--- src/rtl/reg_file_2r1w.sv ---
// reg_file_2r1w: parametrised 2-read/1-write register file with registered debug port and commit counter
module reg_file_2r1w #(
    parameter int WIDTH    = 32,
    parameter int ADDR_W   = 5,
    parameter int ZERO_REG = 1,
    parameter int BYPASS   = 1
) (
    input  logic              clk,
    input  logic              rst_n,
    input  logic              we3,
    input  logic [ADDR_W-1:0] wa3,
    input  logic [WIDTH-1:0]  wd3,
    input  logic [ADDR_W-1:0] ra1,
    input  logic [ADDR_W-1:0] ra2,
    output logic [WIDTH-1:0]  rd1,
    output logic [WIDTH-1:0]  rd2,
    input  logic [ADDR_W-1:0] dbg_addr,
    output logic [WIDTH-1:0]  dbg_data,
    output logic              dbg_valid,
    output logic [15:0]       wr_count
);
    localparam int N = 2 ** ADDR_W;

    logic [WIDTH-1:0] regs [N];
    logic [N-1:0]     written;
    logic             commit;
    logic             dbg_zero;

    assign commit   = we3 && !(ZERO_REG != 0 && wa3 == '0);
    assign dbg_zero = ZERO_REG != 0 && dbg_addr == '0;

    // storage, written flags and commit counter; writes to a hardwired r0 are dropped
    always_ff @(posedge clk or negedge rst_n) begin
        if (!rst_n) begin
            for (int i = 0; i < N; i++) regs[i] <= '0;
            written  <= '0;
            wr_count <= '0;
        end else if (commit) begin
            regs[wa3]    <= wd3;
            written[wa3] <= 1'b1;
            wr_count     <= wr_count + 16'd1;
        end
    end

    // debug snapshot samples pre-write state, so a same-edge write shows up one edge later
    always_ff @(posedge clk or negedge rst_n) begin
        if (!rst_n) begin
            dbg_data  <= '0;
            dbg_valid <= 1'b0;
        end else begin
            dbg_data  <= dbg_zero ? '0 : regs[dbg_addr];
            dbg_valid <= dbg_zero ? 1'b0 : written[dbg_addr];
        end
    end

    // read ports: hardwired zero beats write forwarding, which beats stored value
    always_comb begin
        rd1 = (ZERO_REG != 0 && ra1 == '0) ? '0 :
              (BYPASS != 0 && we3 && wa3 == ra1) ? wd3 : regs[ra1];
        rd2 = (ZERO_REG != 0 && ra2 == '0) ? '0 :
              (BYPASS != 0 && we3 && wa3 == ra2) ? wd3 : regs[ra2];
    end

    we3_known: assert property (@(posedge clk) disable iff (!rst_n) !$isunknown(we3))
        else $error("we3 is X while out of reset");
endmodule
--- config.mk ---
export PLATFORM = ihp-sg13g2
export DESIGN_NAME = reg_file_2r1w
export DESIGN_NICKNAME = d
export VERILOG_FILES = /design/src/rtl/reg_file_2r1w.sv
export SDC_FILE = /design/constraint.sdc
export NUM_CORES = 2
export LEC_CHECK = 0
export BUFFER_PORTS_ARGS = -buffer_cell sg13g2_buf_4
export CORE_ASPECT_RATIO = 0.5
export CORE_UTILIZATION = 38
export CTS_CLUSTER_SIZE = 5
export DETAILED_ROUTE_END_ITERATION = 6
export GPL_TIMING_DRIVEN = 0
export PLACE_DENSITY = 0.57
export SYNTH_ARGS = -nofsm -noshare
export SYNTH_HDL_FRONTEND = slang
export SYNTH_SLANG_ARGS = --single-unit
--- constraint.sdc ---
create_clock -name clk -period 1.1 [get_ports clk]
set_input_delay 0.055 -clock clk [delete_from_list [all_inputs] [get_ports clk]]
set_output_delay 0.055 -clock clk [all_outputs]
set_load 0.005 [all_outputs]
Word-level counts from Yosys, hierarchy flattened
Cells that the tools add are included.
{ "word_totals": {"reg_bits": 1105, "input_bits": 55, "output_inout_bits": 113} }
{ "op_classes": {"add_sub_neg": 1, "n_lt_le_gt_ge": 8, "eq_ne": 2, "n_mux": 22, "n_bitwise": 5, "n_reduce_logical": 10} }
{ "ops": {"columns": ["op", "n"], "rows": [
  ["$bwmux 1024", 1],
  ["$bmux 32 s5", 3],
  ["$mux 32", 12],
  ["$demux 32 s5", 1],
  ["$or 32x32->32", 1],
  ["$ge 6x6->1 const B", 4],
  ["$not 5->6", 4],
  ["$logic_not 5->1", 4],
  ["$add 16x1->16 const B", 1],
  ["$lt 5x6->1 const B", 2],
  ["$eq 5x5->1", 2],
  ["$lt 6x1->1 const B", 1],
  ["$bmux 1 s5", 1],
  ["$demux 1 s5", 1],
  ["$ge 5x1->1 const B", 1],
  ["$logic_and 1x1->1", 5],
  ["$mux 1", 3],
  ["$logic_not 1->1", 1]
]} }

Depth between registers and ports, before layout
{ "depth": {"depth_word": 6, "mapped_depth": 9, "ltp_nobuf": 5} }

Worst setup path before layout
No wires, ideal clock.
{ "synth_path": {"path_kind": "in2reg", "start": "in dbg_addr[2]", "end": "reg dbg_data[9]", "t_arrival_ns": 1.046, "path_slack_ns": -0.068, "path_stages": 7, "path_buffers": 4, "path_cell_list": "buf_1 buf_8 buf_4 buf_8 mux4_1 mux4_1 mux2_1"} }
{ "synth_via": {"elab_chain_cells": 5, "word_cells_on_any_way": 6, "cone_classes": "mux: 4; bitwise: 1; reduce/logical: 1"} }
{ "synth_rtl": {"columns": ["element", "line", "text"], "rows": [
  ["start: declaration", "17", "input logic [ADDR_W-1:0] dbg_addr,"],
  ["$not 5->6 (implied by the code)", "51", "dbg_data <= dbg_zero ? '0 : regs[dbg_addr];"],
  ["$bmux 32 s5", "51", null],
  ["$mux 32 (implied by the code) (2 in series)", "51", null],
  ["$mux 32 *", "51", null],
  ["end signal: assignment", "51", null],
  ["end: declaration", "18", "output logic [WIDTH-1:0] dbg_data,"]
]} }
Mark *: on every way between the ends. The rest lies on a longest branch, timed or not. The select of a mux whose other input is x is not followed.
A chain may end at the register's enable or synchronous reset.

Worst setup path after layout
{ "layout_path": {"start": "in ra2[2]", "end": "out rd2[2]"} }
{ "layout_via": {"elab_chain_cells": 6, "word_cells_on_any_way": 9, "cone_classes": "eq/ne: 1; mux: 5; bitwise: 1; reduce/logical: 2"} }
{ "layout_rtl": {"columns": ["element", "line", "text"], "rows": [
  ["start: declaration", "14", "input logic [ADDR_W-1:0] ra2,"],
  ["$not 5->6 (implied by the code)", "61", "(BYPASS != 0 && we3 && wa3 == ra2) ? wd3 : regs[ra2];"],
  ["$bmux 32 s5", "61", null],
  ["$mux 32 (implied by the code) (2 in series)", "61", null],
  ["$mux 32", "61", null],
  ["$mux 32 *", "60", "rd2 = (ZERO_REG != 0 && ra2 == '0) ? '0 :"],
  ["end: declaration", "16", "output logic [WIDTH-1:0] rd2,"]
]} }
Marked as above.

==> metrics.yaml <==
run_status:
  status: "finished, violations left"
  violations: "max-fanout violations, negative setup slack"
critical_path:
  r2r-end: "dbg_data[17]"
  start_kind: "input port"
  rr_worst_depth: 6
  setup.worst_path.end: "rd2[2]"
  cp.arrival_ps: 1940
  end_kind: "output pin"
  path_max_fanout: 8
  regToRegStartpoint: "regs[17]"
  worstSetupPathType: "in2out"
  r2r_slack_ps: -190
  crit_required_ps: 1040
  startpoint: "ra2[2]"
grt:
  grt_max_degree: 17
  grt_pass1_vias: 55740
  grt_first_pass_wirelength_um: 770700
  grt_usage_pct: 21.65
  antenna_found_initial: 6
  grt_overflow: 0
timing:
  slew_headroom_pct: 77.23
  fmax_mhz: 501.7
  finalCriticalPeriod_ps: 1993
  clock_skew_ps: 14.39
  setup_tns_ps: -54500
  finalWorstSetupSlack_ps: -893.2
  tightest_slew_ps: 570.9
  drv_fanout: 3
  rsz0062_at_grt: "yes"
  slew_violations: 0
  period_share_pct: 181.2
  fin_hold_ws_ps: 112.3
  final-hold-violation-count: 0
  setup-violations-final: 349
layout:
  drive_gt1_share_pct: 31.03
  fill_cells: 15760
  fin_cells: 6305
  area_delta_synth_final_pct: 31.62
  mostFrequentLayoutCells: "mux2_1 (1209), mux4_1 (702), dfrbpq_1 (694), buf_1 (644), buf_16 (538)"
  final_common_cell: "mux2_1"
  nets: 6340
floorplan:
  start_util_pct: 38.47
  rows: 104
  pin_count: 168
  dieWidth_um: 830.4
  core_area_um2: 312500
  dieHeight_um: 432.7
  dieArea_um2: 359300
  n_tap_cell: 0
route:
  routedWlPerCell_um: 99.95
  drc: 0
  ant_nets: 0
  vias_per_cell: 9.674
  firstDrtPassIters: 6
  totalWireLength_um: 630200
  drt_iter0_drc: 10110
  num_vias: 61000
pwr:
  power_uw: 149400
  leakagePower_uw: 11.41
  ir_drop_mv: 17.00
  p_sw_share_pct: 23.13
  pwr-share-clk_pct: 34.9
  p_comb_share_pct: 18.8
  p_sw_uw: 34550
  p_per_area_nw_per_um2: 944.2
  seqPwrFrac_pct: 46.2
  intPower_uw: 114800
clock_tree:
  insertion_delay_ps: 460
  htreeDepth: 5
  clkSinkCount: 1073
  cts_tree: "built"
  cts_buffer_depth: 4
  cts.clk_slew.worst_paths_ps: 20
  cts_buffers: 264
  cts-root-buf: "buf_16"
placement:
  dp_hpwl_um: 490000
  gp_congestion: 0.6579
  dp.cells: 5555
  numPortBuffers: 115
synth:
  synth_ff_type: "dfrbpq_1"
  ys_warn_count: 1
  yosysUniqueCellTypes: 34
  ys_ff_latch: 1073
  synth_cells: 4781
  synthesis.nets: 4836
  avgSynthCellArea_um2: 25.14
  synth_top_area_share_pct: 43.73
  post_synth_instance_area_um2: 120200
  yosysSeqAreaShare_pct: 43.73
  yosysTopAreaCell: "dfrbpq_1"
  synthTopCellsByArea: "dfrbpq_1 (44%), mux4_1 (22%), mux2_1 (18%)"
run:
  cap_violations: 0
hold_path:
  hold_class: "in2reg"
  min_path_cells: 5
how the worst min path moves through the flow:
stage | slack (ps) | to | from
global route | 30 | regs[319] | wa3[4]
finish | 110 | regs[255] | wa3[3]
detailed placement | 260 | written[0] | written[0]
global placement | 260 | written[0] | written[0]
floorplan | 150 | dbg_data[0] | rst_n
CTS | 20 | regs[575] | wa3[2]
per-layer routing:
metal,track usage (%),up-vias,wire [µm]
Metal4,8.378,1765,97670
Metal5,6.699,-,60790
Metal3,34.59,6834,268500
Metal1,-,23060,-
Metal2,37.08,29340,203200
Yosys cell counts, types with 74 or more instances:
cell type and count:
nand2_1 165, nor2_1 117, mux4_1 702, buf_2 143, buf_4 165, dfrbpq_1 1073, mux2_1 1217, buf_8 115
buf_1 186, a22oi_1 127, a21oi_1 74, o21ai_1 144
power by group through the flow:
stage,Clock (µW),Sequential [µW],Combinational (µW)
global route,52900,69400,28200
finish,52100,69100,28100
detailed placement,0,68300,23400
CTS,51300,68400,26400
floorplan,0,66200,14400
global placement,0,69400,21700
worst max-delay path: stages:
cell	delay [ps]
buf_16	60
buf_16	70
buf_16	90
buf_16	80
buf_16	90
buf_8	120
buf_16	110
mux4_1	220
inv_2	30
a22oi_1	190
nand3_1	250
o21ai_1	360
buf_4	200
sequential cells by signal, indices dropped and copies added, names as in the netlist:
register and count:
dbg_valid 1, written 32, dbg_data 32, wr_count 16, regs 992
metrics by stage:
stage | setup slack, ps | cell area [µm²] | util, %
2_1_floorplan | -36.63 | 120300 | -
3_3_place_gp | -6693 | 122000 | 39.03
3_5_place_dp | -3614 | 126800 | 40.56
4_1_cts | -875.0 | 155600 | 49.81
5_1_grt | -922.2 | 158200 | 50.62
6_report | -893.2 | 158200 | 50.63
area by class of cell:
cell class	count	area (µm²)	area share, %
Sequential cell	1073	53250	33.66
Clock buffer	278	12420	7.850
Buffer	587	10960	6.926
Antenna cell	7	38.10	0.02408
Timing Repair Buffer	1261	21080	13.32
Clock inverter	1	7.258	0.004587
Multi-Input combinational cell	3026	60020	37.94
Inverter	72	433.6	0.2741
cells by family after synthesis:
family,after synthesis,share of synthesized area [%]
multiplexers,1919,40.63
buffers and inverters,682,6.822
XOR/XNOR,26,0.3140
AND/OR/NAND/NOR,653,4.729
flip-flops,1073,43.73
AO/OA/AOI/OAI,428,3.776
timing repair:
item | CTS | global route
hold endpoints to repair | 184 | 0
endpoints found under the setup margin | 523 | 433
pin swaps | 204 | 168
hold buffers | 41 | 0
gates resized for setup | 1793 | 313
gates cloned | 0 | 0
setup buffers | 325 | 137
(Power assumes the default switching activity.)
